$ cat config.mk
export PLATFORM = asap7
export DESIGN_NAME = sbox_sequencer
export DESIGN_NICKNAME = d
export VERILOG_FILES = /design/src/rtl/sbox_sequencer_pkg.sv /design/src/rtl/S_Box_1.sv /design/src/rtl/S_Box_2.sv /design/src/rtl/S_Box_3.sv /design/src/rtl/S_Box_4.sv /design/src/rtl/S_Box_5.sv /design/src/rtl/S_Box_6.sv /design/src/rtl/S_Box_7.sv /design/src/rtl/S_Box_8.sv /design/src/rtl/sbox_select.sv /design/src/rtl/sbox_sequencer.sv
export SDC_FILE = /design/constraint.sdc
export NUM_CORES = 1
export LEC_CHECK = 0
export ABC_AREA = 1
export BUFFER_PORTS_ARGS = -buffer_cell BUFx2_ASAP7_75t_R
export CAP_MARGIN = 25
export CORE_AREA = 0.8 0.8 15.1 15.3
export CORNER = BC
export DETAILED_ROUTE_END_ITERATION = 7
export DIE_AREA = 0 0 15.9 16.1
export HOLD_SLACK_MARGIN = 10.0
export PLACE_DENSITY = 0.82
export SLEW_MARGIN = 20
export SYNTH_ARGS = -nofsm -noshare
export SYNTH_HDL_FRONTEND = slang
export SYNTH_SLANG_ARGS = --single-unit
$ cat constraint.sdc
# times in ps, capacitances in fF
create_clock -name i_clk -period 370 [get_ports i_clk]
set_input_delay 74 -clock i_clk [delete_from_list [all_inputs] [get_ports i_clk]]
set_output_delay 74 -clock i_clk [all_outputs]
set_load 1 [all_outputs]
$ cat src/rtl/sbox_sequencer_pkg.sv
// Shared DES S-box constants, FSM state type and the table lookup helper
// used by the S_Box_n tables.
package sbox_sequencer_pkg;

   localparam int NUM_GROUPS = 8;
   localparam int GROUP_W    = 6;
   localparam int NIBBLE_W   = 4;
   localparam int TABLE_W    = 64 * NIBBLE_W;

   typedef enum logic [1:0] {
      ST_IDLE,
      ST_RUN,
      ST_DONE
   } state_e;

   // Tables are stored row-major with entry 0 in the top nibble; the DES row is
   // the outer bits {b5,b0} and the column the inner bits b4:b1.
   function automatic logic [NIBBLE_W-1:0] sbox_lookup(
      input logic [TABLE_W-1:0] tbl,
      input logic [GROUP_W-1:0] grp
   );
      logic [5:0]         entry;
      logic [TABLE_W-1:0] shifted;
      entry   = {grp[5], grp[0], grp[4:1]};
      shifted = tbl << (NIBBLE_W * entry);
      return shifted[TABLE_W-1 -: NIBBLE_W];
   endfunction

endpackage

$ cat src/rtl/S_Box_1.sv
// DES S-box 1 lookup table.
module S_Box_1
   import sbox_sequencer_pkg::*;
(
   input  logic [GROUP_W-1:0]  group_i,
   output logic [NIBBLE_W-1:0] value_o
);
   assign value_o = sbox_lookup(
      256'hE4D12FB83A6C5907_0F74E2D1A6CB9538_41E8D62BFC973A50_FC8249175B3EA06D, group_i);
endmodule

$ cat src/rtl/S_Box_2.sv
// DES S-box 2 lookup table.
module S_Box_2
   import sbox_sequencer_pkg::*;
(
   input  logic [GROUP_W-1:0]  group_i,
   output logic [NIBBLE_W-1:0] value_o
);
   assign value_o = sbox_lookup(
      256'hF18E6B34972DC05A_3D47F28EC01A69B5_0E7BA4D158C6932F_D8A13F42B67C05E9, group_i);
endmodule

$ cat src/rtl/S_Box_3.sv
// DES S-box 3 lookup table.
module S_Box_3
   import sbox_sequencer_pkg::*;
(
   input  logic [GROUP_W-1:0]  group_i,
   output logic [NIBBLE_W-1:0] value_o
);
   assign value_o = sbox_lookup(
      256'hA09E63F51DC7B428_D709346A285ECBF1_D6498F30B12C5AE7_1AD069874FE3B52C, group_i);
endmodule

$ cat src/rtl/S_Box_4.sv
// DES S-box 4 lookup table.
module S_Box_4
   import sbox_sequencer_pkg::*;
(
   input  logic [GROUP_W-1:0]  group_i,
   output logic [NIBBLE_W-1:0] value_o
);
   assign value_o = sbox_lookup(
      256'h7DE3069A1285BC4F_D8B56F03472C1AE9_A690CB7DF13E5284_3F06A1D8945BC72E, group_i);
endmodule

$ cat src/rtl/S_Box_5.sv
// DES S-box 5 lookup table.
module S_Box_5
   import sbox_sequencer_pkg::*;
(
   input  logic [GROUP_W-1:0]  group_i,
   output logic [NIBBLE_W-1:0] value_o
);
   assign value_o = sbox_lookup(
      256'h2C417AB6853FD0E9_EB2C47D150FA3986_421BAD78F9C5630E_B8C71E2D6F09A453, group_i);
endmodule

$ cat src/rtl/S_Box_6.sv
// DES S-box 6 lookup table.
module S_Box_6
   import sbox_sequencer_pkg::*;
(
   input  logic [GROUP_W-1:0]  group_i,
   output logic [NIBBLE_W-1:0] value_o
);
   assign value_o = sbox_lookup(
      256'hC1AF92680D34E75B_AF427C9561DE0B38_9EF528C3704A1DB6_432C95FABE17608D, group_i);
endmodule

$ cat src/rtl/S_Box_7.sv
// DES S-box 7 lookup table.
module S_Box_7
   import sbox_sequencer_pkg::*;
(
   input  logic [GROUP_W-1:0]  group_i,
   output logic [NIBBLE_W-1:0] value_o
);
   assign value_o = sbox_lookup(
      256'h4B2EF08D3C975A61_D0B7491AE35C2F86_14BDC37EAF680592_6BD814A7950FE23C, group_i);
endmodule

$ cat src/rtl/S_Box_8.sv
// DES S-box 8 lookup table.
module S_Box_8
   import sbox_sequencer_pkg::*;
(
   input  logic [GROUP_W-1:0]  group_i,
   output logic [NIBBLE_W-1:0] value_o
);
   assign value_o = sbox_lookup(
      256'hD2846FB1A93E50C7_1FD8A374C56B0E92_7B419CE206ADF358_21E74A8DFC90356B, group_i);
endmodule

$ cat src/rtl/sbox_select.sv
// One shared lookup lane: evaluates all eight DES S-boxes on a 6-bit group and
// picks the one named by idx_i (0 = S1 ... 7 = S8).
module sbox_select
   import sbox_sequencer_pkg::*;
(
   input  logic [2:0]          idx_i,
   input  logic [GROUP_W-1:0]  group_i,
   output logic [NIBBLE_W-1:0] value_o
);

   logic [NIBBLE_W-1:0] box_val [NUM_GROUPS];

   S_Box_1 u_s1 (.group_i(group_i), .value_o(box_val[0]));
   S_Box_2 u_s2 (.group_i(group_i), .value_o(box_val[1]));
   S_Box_3 u_s3 (.group_i(group_i), .value_o(box_val[2]));
   S_Box_4 u_s4 (.group_i(group_i), .value_o(box_val[3]));
   S_Box_5 u_s5 (.group_i(group_i), .value_o(box_val[4]));
   S_Box_6 u_s6 (.group_i(group_i), .value_o(box_val[5]));
   S_Box_7 u_s7 (.group_i(group_i), .value_o(box_val[6]));
   S_Box_8 u_s8 (.group_i(group_i), .value_o(box_val[7]));

   assign value_o = box_val[idx_i];

endmodule

$ cat src/rtl/sbox_sequencer.sv
// Time-multiplexed DES S-box engine: steps the eight 6-bit groups of a 48-bit
// vector through LANES shared lookup lanes and returns the 32-bit result.
module sbox_sequencer
   import sbox_sequencer_pkg::*;
#(
   parameter int LANES = 1
) (
   input  logic        i_clk,
   input  logic        i_rst,
   input  logic        i_valid,
   output logic        o_ready,
   input  logic [47:0] i_vector,
   output logic        o_valid,
   input  logic        i_ready,
   output logic [31:0] o_vector,
   output logic        o_busy
);

   generate
      if (LANES != 1 && LANES != 2 && LANES != 4 && LANES != 8) begin : g_bad_lanes
         $error("sbox_sequencer: LANES must be 1, 2, 4 or 8");
      end
   endgenerate

   // With LANES=8 the step wraps to zero and the first RUN cycle is also the last.
   localparam logic [2:0] STEP   = 3'(LANES % NUM_GROUPS);
   localparam logic [2:0] LAST_G = 3'(NUM_GROUPS - LANES);

   state_e              state_q;
   logic [47:0]         vec_q;
   logic [NIBBLE_W-1:0] res_q [NUM_GROUPS];
   logic [2:0]          grp_q;
   logic [2:0]          grp_d;
   logic                ready_q;
   logic                valid_q;
   logic                busy_q;

   logic [GROUP_W-1:0]  groups   [NUM_GROUPS];
   logic [2:0]          lane_idx [LANES];
   logic [NIBBLE_W-1:0] lane_val [LANES];

   assign grp_d = grp_q + STEP;

   // Group 0 (S1) sits in the top bits of both the input and the result.
   for (genvar g = 0; g < NUM_GROUPS; g++) begin : g_pack
      assign groups[g] = vec_q[(NUM_GROUPS-1-g)*GROUP_W +: GROUP_W];
      assign o_vector[(NUM_GROUPS-1-g)*NIBBLE_W +: NIBBLE_W] = res_q[g];
   end

   for (genvar l = 0; l < LANES; l++) begin : g_lane
      assign lane_idx[l] = grp_q + 3'(l);
      sbox_select u_sel (
         .idx_i   (lane_idx[l]),
         .group_i (groups[lane_idx[l]]),
         .value_o (lane_val[l])
      );
   end

   // NOTE: all state here uses non-blocking assignments so every register
   // samples the pre-edge values regardless of statement order.
   always_ff @(posedge i_clk or posedge i_rst) begin
      if (i_rst) begin
         state_q <= ST_IDLE;
         vec_q   <= '0;
         grp_q   <= '0;
         ready_q <= 1'b1;
         valid_q <= 1'b0;
         busy_q  <= 1'b0;
         // NOTE: the result nibbles are an array but still reset, because
         // o_vector must read zero after reset.
         for (int i = 0; i < NUM_GROUPS; i++) res_q[i] <= '0;
      end else begin
         unique case (state_q)
            ST_IDLE: begin
               if (i_valid) begin
                  vec_q   <= i_vector;
                  grp_q   <= '0;
                  state_q <= ST_RUN;
                  ready_q <= 1'b0;
                  busy_q  <= 1'b1;
               end
            end
            ST_RUN: begin
               for (int l = 0; l < LANES; l++) res_q[lane_idx[l]] <= lane_val[l];
               grp_q <= grp_d;
               if (grp_q == LAST_G) begin
                  state_q <= ST_DONE;
                  valid_q <= 1'b1;
               end
            end
            ST_DONE: begin
               if (i_ready) begin
                  state_q <= ST_IDLE;
                  valid_q <= 1'b0;
                  ready_q <= 1'b1;
                  busy_q  <= 1'b0;
               end
            end
            default: begin
               state_q <= ST_IDLE;
               valid_q <= 1'b0;
               ready_q <= 1'b1;
               busy_q  <= 1'b0;
            end
         endcase
      end
   end

   assign o_ready = ready_q;
   assign o_valid = valid_q;
   assign o_busy  = busy_q;

endmodule

# Word-level counts from Yosys, hierarchy flattened
# Index checks and enable logic that the tools add are counted.
# totals
ff_bits,88
input_bits,52
out_inout_bits,35
elab_cells,65
# classes
addsub,1
magnitude_cmp,2
eq_ne,6
n_shift,8
mux,23
n_bitwise,3
n_reduce_logical,8
# ops
operator,n
$shl 256x8->256 const A,5
$shl 255x8->256 const A,2
$shl 254x8->256 const A,1
$bwmux 32,1
$bmux 6 s3,1
$bmux 4 s3,1
$demux 4 s3,1
$mux 4,3
$mux 6,2
$pmux 1 s3,3
$reduce_and 3->1,3
$mux 2,3
$ne 2x2->1 const B,3
$pmux 2 s3,1
$pmux 3 s2,1
$mux 1,5
$ge 4x4->1 const B,1
$lt 4x1->1 const B,1
$not 3->4,1
$reduce_and 2->1,2
$add 3x1->3 const B,1
$eq 3x3->1 const B,1
$mux 3,1
$eq 2x1->1 const B,1
other kinds (5),6

# Longest topological paths before layout
# Gate-level depths: netlist of run 1.
# logic_depth
word_depth,9
ltp_mapped,20
mapped_depth_nobuf,18

# Cells and area by module
# A second synthesis of run 1 with hierarchy kept.
# hier_totals
hier_cells,1341
hier_area_um2,157.012
# by_module_without_submodules
module,instances,cells_per_inst,area_each_um2,seq_area_each_um2
sbox_sequencer,1,506,69.095,33.359
S_Box_1,1,108,11.897,0.000
S_Box_6,1,109,11.197,0.000
S_Box_5,1,100,10.337,0.000
S_Box_3,1,99,10.031,0.000
S_Box_2,1,92,9.681,0.000
S_Box_4,1,87,9.535,0.000
S_Box_7,1,88,8.981,0.000
S_Box_8,1,84,8.558,0.000
sbox_select,1,68,7.698,0.000

# Worst setup path after synthesis of run 1
# Ideal clock, no wire load.
# synth_path
path_kind,register to register
start,register grp_q[1]
end,register res_q (netlist bit o_vector[13])
setup_ps,15.4
arrival_ps,321.1
t_required_ps,354.6
path_slack_ps,33.6
stages_incl_launch_ff,19
n_path_buf,3
synth_period_minus_slack_ps,336.4
path_cell_list,DFFASRHQNx1 > BUFx6f > INVx4 > BUFx6f > OAI21x1 > AOI21x1 > NOR2x1 > BUFx5 > OAI21x1 > NOR2x1 > NOR2x1 > NOR2x1 > AOI21x1 > NAND2x1 > NAND2x1 > AOI21x1 > NAND2x1 > OAI21x1 > AOI21x1
# synth_via
elab_chain_len,9
word_cells_on_any_way,21
classes_between,order compare: 2; shift: 8; mux: 9; bitwise: 1; reduce/logical: 1
# synth_rtl
element,line,rtl
start: declaration,sbox_sequencer.sv:32,logic [2:0] grp_q;
start signal: assignment,sbox_sequencer.sv:85,grp_q <= grp_d;
$not 3->4 (not written as such) *,"sbox_select.sv:22, sbox_sequencer.sv:54, sbox_sequencer.sv:84",
$bmux 6 s3,sbox_sequencer.sv:54,".group_i (groups[lane_idx[l]]),"
$mux 6 (not written as such) (2 in series),sbox_sequencer.sv:54,
"$shl 256x8->256, or another cell as far along",sbox_sequencer_pkg.sv:25,shifted = tbl << (NIBBLE_W * entry);
$bmux 4 s3,sbox_select.sv:22,assign value_o = box_val[idx_i];
$mux 4 (not written as such) (2 in series),sbox_select.sv:22,
$bwmux 32 *,sbox_sequencer.sv:84,for (int l = 0; l < LANES; l++) res_q[lane_idx[l]] <= lane_val[l];
end: declaration,sbox_sequencer.sv:31,logic [NIBBLE_W-1:0] res_q [NUM_GROUPS];
# Every way passes the cells marked *; elsewhere a longest branch is shown, timed or not. The select of a mux whose other input is x is not followed.
# A chain may end at the register's enable or synchronous reset.

# Worst setup path in the final report of run 1
# layout_path
start,register grp_q[0]
end,register res_q (netlist bit o_vector[8])
# Same word-level chain as after synthesis.

==> flow_metrics.env, run 1 <==
export IMPL_cts_tree="built"
export IMPL_final_layout_size_suffix_gt1_share_pct=22.2
export IMPL_reg2reg_from="grp_q[0]$_DFFE_PP0P_"
export IMPL_h_tree_levels=3
export IMPL_m4WireLength_microns=395
export IMPL_worstPathCellList="BUFx3, BUFx6f, BUFx6f, NOR2x2, INVx2, OAI22x1, OAI21x1, NAND2x2, BUFx10, AOI21x1, OAI21x1, AOI21x1, NOR2x1, NOR2x1, NAND2x1, OAI21x1, BUFx6f, AOI21x1"
export IMPL_dieWidth_microns=15.9
export IMPL_design_portCount=87
export IMPL_filler_cell_count=1012
export IMPL_setup_worst_path_class="reg -> reg"
export IMPL_cp_slowest_stage_delay_ps=46
export IMPL_tightest_slew_ps=130
export IMPL_hold_path_startpoint="i_vector[12]"
export IMPL_final_tns_setup_ps=0
export IMPL_root_driver="BUFx4_ASAP7_75t_R"
export IMPL_finalCritPeriodShare_pct=99.6
export IMPL_rows=53
export IMPL_grt_use_total_pct=13.9
export IMPL_netlist_top_cell_by_area="DFFASRHQNx1_ASAP7_75t_R"
export IMPL_routed_via_count=9805
export IMPL_layout_min_cycle_time_ps=368
export IMPL_initialDrtViolationCount=185
export IMPL_asyncSetResetFlopFracSynth_pct=100
export IMPL_detail_route_drc_violations=0
export IMPL_multi_input_comb_area_sq_um=78.0
export IMPL_status="finished clean"
export IMPL_synth_ff_latch_count=88
export IMPL_crit_path_start="grp_q[0]$_DFFE_PP0P_"
export IMPL_netlist_area_leader_share_pct=27.5
export IMPL_timing_fmax_ghz=2.71
export IMPL_layout_area_overhead_vs_synth_pct=17.7
export IMPL_routed_via_density=7.28
export IMPL_critical_path_peak_fanout=40
export IMPL_coreArea_sq_um=204
export IMPL_cts_buffers=9
export IMPL_io_buffers=86
export IMPL_global_route_wire_length_before_repair_microns=4490
export IMPL_cp_required_ps=405
export IMPL_route_detailed_wl_per_inst_microns=2.19
export IMPL_clkSlewWorstSetupHoldPaths_ps=24
export IMPL_buffers_inverters_on_critical_path=6
export IMPL_synth_top_cells_by_area="DFFASRHQNx1_ASAP7_75t_R, AOI21x1_ASAP7_75t_R, NOR2x1_ASAP7_75t_R, OAI21x1_ASAP7_75t_R, NAND2x1_ASAP7_75t_R"
export IMPL_die_h_microns=16.1
export IMPL_drt_wl_total_microns=2950
export IMPL_cts_sinks=88
export IMPL_finalSetupViolations=0
export IMPL_insertion_delay_to_the_later_sink_of_the_worst_skew_pair_ps=50
export IMPL_synth_warnings=1
export IMPL_critical_path_top_delay_family="compound AO/OA/AOI/OAI gates"
export IMPL_post_synth_instance_area_sq_um=121
export IMPL_fin_nets=1287
export IMPL_sequential_cell_area_sq_um=33.4
export IMPL_start_util_pct=59.5
export IMPL_timing_max_cap_violations=0
export IMPL_worst_ep_arrival_time_ps=403
export IMPL_globalRoute_totalOverflow=0
export IMPL_m3_routed_length_microns=1500
export IMPL_synth_avg_cell_area_sq_um=0.120
export IMPL_routedLengthm2_microns=963
export IMPL_fin_skew_ps=4.72
export IMPL_worst_setup_path_end_kind="flip-flop"
export IMPL_synth_sequential_area_ratio_pct=27.5
export IMPL_crit_path_launch_type="flip-flop"
export IMPL_ff2ff_setup_slack_ps=2
export IMPL_antenna_left=0
export IMPL_antenna_cells_inserted=0
export IMPL_syn_inst=1009
export IMPL_firstDrtPassIters=4
export IMPL_hold_buffers=0
export IMPL_yosys_cell_types_count=33
export IMPL_timing_critical_path_slowest_stage_cell="DFFASRHQNx1_ASAP7_75t_R"
export IMPL_cts_root_to_sink_buffers=2
export IMPL_place_gp_congestion=0.650
export IMPL_vias_in_the_first_global_route=8651
export IMPL_final_max_slew_viol_count=0
export IMPL_die_area_sq_um=256
export IMPL_post_dp_hpwl_microns=2310
export IMPL_synth_top_flop_cell="DFFASRHQNx1_ASAP7_75t_R"
export IMPL_grt_max_degree=51
export IMPL_timing_slew_headroom_pct=59.3
export IMPL_timing_final_hold_violations=0
export IMPL_timing_hold_worst_class="in -> reg"
stage by stage:
step,instance area [sq um],hold WS [ps],std cells,worst slack (ps),utilization [%]
floorplan,125,38.0,1096,33.6,-
global placement,135,39.6,1284,-7.41,66.2
detailed placement,135,39.8,1284,-9.65,66.2
CTS,138,33.1,1304,0.0905,67.5
global route,143,31.4,1346,-2.99,70.0
finish,143,33.6,1346,1.61,70.0
what timing repair did:
action / in CTS / in global routing
pin swaps: 0 / 15
setup endpoints to repair: 32 / 32
gates cloned: 0 / 0
resized for setup: 2 / 24
endpoints found under the hold margin: 0 / 0
setup buffers: 4 / 42
synthesized netlist by cell type, drive strengths merged (2+ instances only):
master	count
NAND3	10
OAI22	9
BUF	64
OR2	3
OA21	13
AOI21	155
INV	104
OAI21	126
AND3	21
AND2	9
NOR2	193
DFFASRHQN	88
NOR3	3
XOR2	2
AO21	74
NAND2	129
routing by layer:
layer	share of wire, %	GRT usage [%]	vias up
M2	33	32.6	5216
M1	-	-	3656
M5	3.2	3.38	4
M3	51	27.3	816
M4	13	4.63	113
M7	0	0	-
M6	0.068	0	0
layout make-up:
type / count / share of cell area [%]
multi-input combinational: 752 / 54.6
sequential: 88 / 23.3
timing repair buffer: 192 / 12.4
inverter: 104 / 3.32
tie: 88 / 2.69
tap: 106 / 2.16
clock buffer: 10 / 0.806
clock inverter: 6 / 0.714
worst paths after layout:
path	endpoint	cells after the start
worst min-delay path	groups[12]$_DFFE_PP0P_	2
worst max-delay path	o_vector[8]$_DFFE_PP0P_	18
worst max register to register	o_vector[8]$_DFFE_PP0P_	18
min in group asynchronous	o_vector[3]$_DFFE_PP0P_	2
max in group asynchronous	groups[28]$_DFFE_PP0P_	3
worst min register to register	o_busy$_DFFE_PP0P_	1
state kept, by name (all words and copies together) (netlist names):
| register | flops |
|---|---|
| groups | 48 |
| state_q | 2 |
| o_vector | 32 |
| o_valid | 1 |
| o_busy | 1 |
| grp_q | 3 |
| o_ready | 1 |
kinds of logic after synthesis:
logic type             share of synthesized area (%)
buffers and inverters                           8.81
other                                         0.0360
XOR/XNOR                                       0.264
flip-flops                                      27.5
AND/OR/NAND/NOR                                 28.4
AO/OA/AOI/OAI                                   35.0
placed cells by master, fill, tap and decap left out, types with 22 or more instances in the layout:
cell / n
AO21x1_ASAP7_75t_R: 74
BUFx2_ASAP7_75t_R: 86
DFFASRHQNx1_ASAP7_75t_R: 88
AOI21x1_ASAP7_75t_R: 155
NOR2x1_ASAP7_75t_R: 182
NAND2x1_ASAP7_75t_R: 108
OAI21x1_ASAP7_75t_R: 126
TIEHIx1_ASAP7_75t_R: 88
INVx1_ASAP7_75t_R: 97
BUFx3_ASAP7_75t_R: 78
BUFx6f_ASAP7_75t_R: 22
Power of run 1 is left out: the tool's default activity adds up to more than one toggle a clock period on the data nets, which glitch-free logic cannot reach.
==> inputs of run 2 (changes only) <==
- CTS_BUF_LIST: unset -> BUFx16f_ASAP7_75t_R
==> flow_metrics.env, run 2 (synthesized netlist as in run 1, its figures left out) <==
export IMPL_final_critical_path_setup_slack_ps=1.51
export IMPL_clkSlewWorstSetupHoldPaths_ps=10
export IMPL_finalCritPeriodShare_pct=99.6
export IMPL_detail_route_drc_violations=0
export IMPL_crit_path_start="grp_q[0]$_DFFE_PP0P_"
export IMPL_grt_max_degree=51
export IMPL_antenna_cells_inserted=0
export IMPL_dieWidth_microns=15.9
export IMPL_post_dp_hpwl_microns=2310
export IMPL_coreArea_sq_um=204
export IMPL_crit_path_launch_type="flip-flop"
export IMPL_cts_root_to_sink_buffers=2
export IMPL_cts_sinks=88
export IMPL_insertion_delay_to_the_later_sink_of_the_worst_skew_pair_ps=39
export IMPL_final_max_slew_viol_count=0
export IMPL_rows=53
export IMPL_global_route_wire_length_before_repair_microns=4510
export IMPL_routed_via_count=9834
export IMPL_largest_register_ff_count=48
export IMPL_antenna_left=0
export IMPL_timing_max_cap_violations=0
export IMPL_layout_area_overhead_vs_synth_pct=18.8
export IMPL_h_tree_levels=3
export IMPL_detailedPlace_worstSlack_ps=-9.65
export IMPL_timing_final_hold_violations=0
export IMPL_tightest_slew_ps=132
export IMPL_drt_wl_total_microns=2960
export IMPL_route_detailed_wl_per_inst_microns=2.21
export IMPL_die_area_sq_um=256
export IMPL_timing_hold_worst_class="reg -> reg"
export IMPL_fin_skew_ps=3.91
export IMPL_most_common_layout_cells="NOR2x1_ASAP7_75t_R, AOI21x1_ASAP7_75t_R, OAI21x1_ASAP7_75t_R"
export IMPL_die_h_microns=16.1
export IMPL_m3_routed_length_microns=1500
export IMPL_root_driver="BUFx16f_ASAP7_75t_R"
export IMPL_grt_setup_unrepaired="true"
export IMPL_routedLengthm2_microns=970
export IMPL_vias_in_the_first_global_route=8691
export IMPL_critical_path_peak_fanout=40
export IMPL_worst_ep_arrival_time_ps=392
export IMPL_timing_slew_headroom_pct=58.8
export IMPL_design_portCount=87
export IMPL_routed_via_density=7.33
export IMPL_start_util_pct=59.5
export IMPL_hold_buffers=0
export IMPL_status="finished clean"
export IMPL_m4WireLength_microns=400
export IMPL_fin_nets=1282
export IMPL_globalRoute_totalOverflow=0
export IMPL_final_layout_size_suffix_gt1_share_pct=21.7
export IMPL_reg2reg_from="grp_q[0]$_DFFE_PP0P_"
export IMPL_timing_fmax_ghz=2.71
export IMPL_setup_worst_path_class="reg -> reg"
export IMPL_cts_tree="built"
export IMPL_firstDrtPassIters=4
export IMPL_fin_worst_hold_slack_ps=40.4
export IMPL_place_gp_congestion=0.650
export IMPL_hold_path_startpoint="o_busy$_DFFE_PP0P_"
export IMPL_cts_buffers=9
export IMPL_grt_use_total_pct=13.9
export IMPL_cp_required_ps=393
export IMPL_filler_cell_count=1017
export IMPL_finalSetupViolations=0
export IMPL_worst_setup_path_end_kind="flip-flop"
export IMPL_instance_count_after_placement_with_tap_cells_included=1284
export IMPL_io_buffers=86
export IMPL_layout_min_cycle_time_ps=368
export IMPL_layout_commonest_cell="NOR2x1_ASAP7_75t_R"
export IMPL_initialDrtViolationCount=188
export IMPL_post_layout_nonfiller_instances=1341
==> run 2: metal layers <==
metal | up-vias | GRT usage (%) | part of all wire [%]
M4 | 89 | 4.65 | 14
M3 | 820 | 27.7 | 51
M5 | 0 | 3.46 | 3.1
M1 | 3647 | - | -
M6 | 0 | 0 | 0
M7 | - | 0 | 0
M2 | 5278 | 32.6 | 33
==> run 2: final timing paths <==
check                      cells past startpoint                       to  slack (ps)
setup / recovery                              19  o_vector[8]$_DFFE_PP0P_           2
hold / removal                                 1       o_busy$_DFFE_PP0P_          40
min in group asynchronous                      2     grp_q[2]$_DFFE_PP0P_          60
hold reg to reg                                1       o_busy$_DFFE_PP0P_          40
setup reg to reg                              19  o_vector[8]$_DFFE_PP0P_           2
max in group asynchronous                      3   groups[34]$_DFFE_PP0P_         222
==> run 2: critical path, stage by stage (launching register included) <==
cell	delay [ps]
DFFASRHQNx1_ASAP7_75t_R	43
BUFx3_ASAP7_75t_R	17
BUFx6f_ASAP7_75t_R	17
BUFx6f_ASAP7_75t_R	19
NOR2x2_ASAP7_75t_R	11
INVx2_ASAP7_75t_R	11
OAI22x1_ASAP7_75t_R	14
OAI21x1_ASAP7_75t_R	12
NAND2x2_ASAP7_75t_R	14
BUFx10_ASAP7_75t_R	24
AOI21x1_ASAP7_75t_R	15
BUFx3_ASAP7_75t_R	22
OAI21x1_ASAP7_75t_R	8
AOI21x1_ASAP7_75t_R	11
NOR2x1_ASAP7_75t_R	11
NOR2x1_ASAP7_75t_R	10
NAND2x1_ASAP7_75t_R	13
OAI21x1_ASAP7_75t_R	11
BUFx6f_ASAP7_75t_R	17
AOI21x1_ASAP7_75t_R	10
==> run 2: repair_timing <==
item,in CTS,in global routing
resized for setup,3,22
setup buffers,5,35
pin swaps,0,13
gates cloned,0,1
hold endpoints to repair,0,0
endpoints found under the setup margin,32,32
==> run 2: layout make-up <==
type | count | area (sq um) | share of cell area, %
Multi-Input combinational cell | 753 | 78.0 | 54.1
Sequential cell | 88 | 33.4 | 23.1
Timing Repair Buffer | 186 | 17.2 | 12.0
Inverter | 104 | 4.75 | 3.30
Tie cell | 88 | 3.85 | 2.67
Tap cell | 106 | 3.09 | 2.14
Clock buffer | 9 | 2.89 | 2.00
Clock inverter | 7 | 1.08 | 0.748
==> run 2: per-stage QoR <==
stage | setup TNS [ps] | util [%] | area, sq um
final | 0 | 70.7 | 144
after global routing | -16.2 | 70.7 | 144
after CTS | 0 | 68.5 | 140
after detailed placement | -203 | 66.2 | 135
after global placement | -118 | 66.2 | 135
after floorplan | 0 | - | 125
Power of run 2 is left out for the same reason.
==> inputs of run 3 (changes only) <==
- CORE_AREA: 0.8 0.8 15.1 15.3 -> 0.8 0.8 15.8 16
- DIE_AREA: 0 0 15.9 16.1 -> 0 0 16.6 16.8
- PLACE_DENSITY: 0.82 -> 0.79
- clock period: 370 -> 300 ps (I/O delays scaled with it)
==> flow_metrics.env, run 3 (synthesized netlist as in run 1, its figures left out) <==
export IMPL_route_detailed_wl_per_inst_microns=2.31
export IMPL_layout_commonest_cell="BUFx3_ASAP7_75t_R"
export IMPL_h_tree_levels=3
export IMPL_grt_max_degree=39
export IMPL_root_driver="BUFx16f_ASAP7_75t_R"
export IMPL_fin_skew_ps=4.31
export IMPL_layout_min_cycle_time_ps=353
export IMPL_failing_checks="setup timing"
export IMPL_timing_slew_headroom_pct=56.1
export IMPL_cts_sinks=88
export IMPL_initialDrtViolationCount=268
export IMPL_register_to_register_path_depth=21
export IMPL_tightest_slew_ps=141
export IMPL_grt_use_total_pct=14.3
export IMPL_timing_rr_end="o_vector[5]$_DFFE_PP0P_"
export IMPL_die_h_microns=16.8
export IMPL_fin_nets=1443
export IMPL_worstPathCellList="BUFx3, BUFx12f, BUFx12f, NAND2x2, AOI21x1, OAI21x1, NAND2x2, BUFx3, NOR2x2, BUFx6f, NAND2x1, NAND2x1, NAND2x1, AOI21x1, OAI21x1, NAND2x1, AOI21x1, NAND2x1, OAI21x1, BUFx6f, AOI21x1"
export IMPL_final_max_slew_viol_count=0
export IMPL_cp_slowest_stage_delay_ps=45
export IMPL_cts_tree="built"
export IMPL_post_dp_hpwl_microns=2580
export IMPL_dieWidth_microns=16.6
export IMPL_hold_path_startpoint="i_vector[23]"
export IMPL_globalRoute_totalOverflow=0
export IMPL_final_critical_path_setup_slack_ps=-52.6
export IMPL_io_buffers=86
export IMPL_design_portCount=87
export IMPL_timing_fmax_ghz=2.84
export IMPL_final_layout_size_suffix_gt1_share_pct=33.5
export IMPL_finalSetupViolations=32
export IMPL_rows=56
export IMPL_crit_path_launch_type="flip-flop"
export IMPL_timing_final_hold_violations=0
export IMPL_final_area_sq_um=163
export IMPL_crit_path_start="grp_q[0]$_DFFE_PP0P_"
export IMPL_firstDrtPassIters=4
export IMPL_drt_wl_total_microns=3480
export IMPL_detail_route_drc_violations=0
export IMPL_fin_worst_hold_slack_ps=33.1
export IMPL_routed_via_count=10934
export IMPL_timing_critical_path_slowest_stage_cell="DFFASRHQNx1_ASAP7_75t_R"
export IMPL_global_route_wire_length_before_repair_microns=5090
export IMPL_cts_buffers=9
export IMPL_grt_setup_unrepaired="true"
export IMPL_vias_in_the_first_global_route=9812
export IMPL_coreArea_sq_um=226
export IMPL_routed_via_density=7.25
export IMPL_layout_area_overhead_vs_synth_pct=34.0
export IMPL_antenna_left=0
export IMPL_ff2ff_setup_slack_ps=-53
export IMPL_status="finished with violations"
export IMPL_reg2reg_from="grp_q[0]$_DFFE_PP0P_"
export IMPL_worstHoldEndpoint="groups[23]$_DFFE_PP0P_"
export IMPL_die_area_sq_um=279
export IMPL_finalCritPeriodShare_pct=118
export IMPL_insertion_delay_to_the_later_sink_of_the_worst_skew_pair_ps=39
export IMPL_place_gp_congestion=0.692
export IMPL_critical_path_top_cell_by_count="NAND2x1_ASAP7_75t_R"
export IMPL_antenna_cells_inserted=0
export IMPL_detailed_place_area_sq_um=151
export IMPL_critical_path_peak_fanout=8
export IMPL_worst_setup_path_end_kind="flip-flop"
export IMPL_cts_root_to_sink_buffers=2
export IMPL_timing_max_cap_violations=0
export IMPL_most_common_layout_cells="BUFx3_ASAP7_75t_R, NOR2x1_ASAP7_75t_R, AOI21x1_ASAP7_75t_R"
export IMPL_setup_worst_path_class="reg -> reg"
export IMPL_largest_register_ff_count=48
export IMPL_clkSlewWorstSetupHoldPaths_ps=13
export IMPL_worst_hold_path_num_cells=2
export IMPL_timing_hold_worst_class="in -> reg"
export IMPL_cp_required_ps=322
export IMPL_worst_ep_arrival_time_ps=374
export IMPL_start_util_pct=53.7
-- run 3: worst max-delay path by stage --
stage | to | slack, ps | cells past startpoint
after CTS | o_vector[5]$_DFFE_PP0P_ | -40 | 20
after detailed placement | o_vector[10]$_DFFE_PP0P_ | -45 | 18
after global placement | o_vector[2]$_DFFE_PP0P_ | -44 | 18
after global routing | o_vector[5]$_DFFE_PP0P_ | -62 | 21
final | o_vector[5]$_DFFE_PP0P_ | -53 | 21
after floorplan | o_vector[13]$_DFFE_PP0P_ | -34 | 19
-- run 3: area by class of cell --
class / count / area, sq um
inverter: 104 / 4.90
fill: 995 / 63.5
tie: 88 / 3.85
timing repair inverter: 1 / 0.0875
clock buffer: 9 / 2.89
timing repair buffer: 345 / 33.3
clock inverter: 7 / 1.06
multi-input combinational: 754 / 80.0
sequential: 88 / 33.4
tap: 112 / 3.27
-- run 3: critical path: cells and delay by family (launching register included) --
family	cells	cell delay, ps
compound gates	7	74
buf+inv	6	107
flops	1	45
simple gates	8	100
-- run 3: repair_timing --
item                       CTS  global route
resized for setup           39            18
setup buffers               25            24
hold buffers                 0             0
pin swaps                   26            38
setup endpoints to repair   32            32
cloned                       4             2
-- run 3: metal layers --
metal	track usage, %	wire (microns)
M6	0	0
M4	3.71	471
M2	31.0	1040
M7	0	0
M5	3.70	150
M3	31.0	1810
-- run 3: metrics by stage --
step	setup TNS (ps)	cells	util (%)	setup slack, ps
floorplan	-1011	1096	-	-33.8
global placement	-1288	1438	66.6	-43.9
detailed placement	-1358	1438	66.6	-45.1
CTS	-1234	1483	70.4	-40.4
global route	-1868	1508	71.9	-61.7
finish	-1593	1508	71.9	-52.6
Power of run 3 is left out for the same reason.
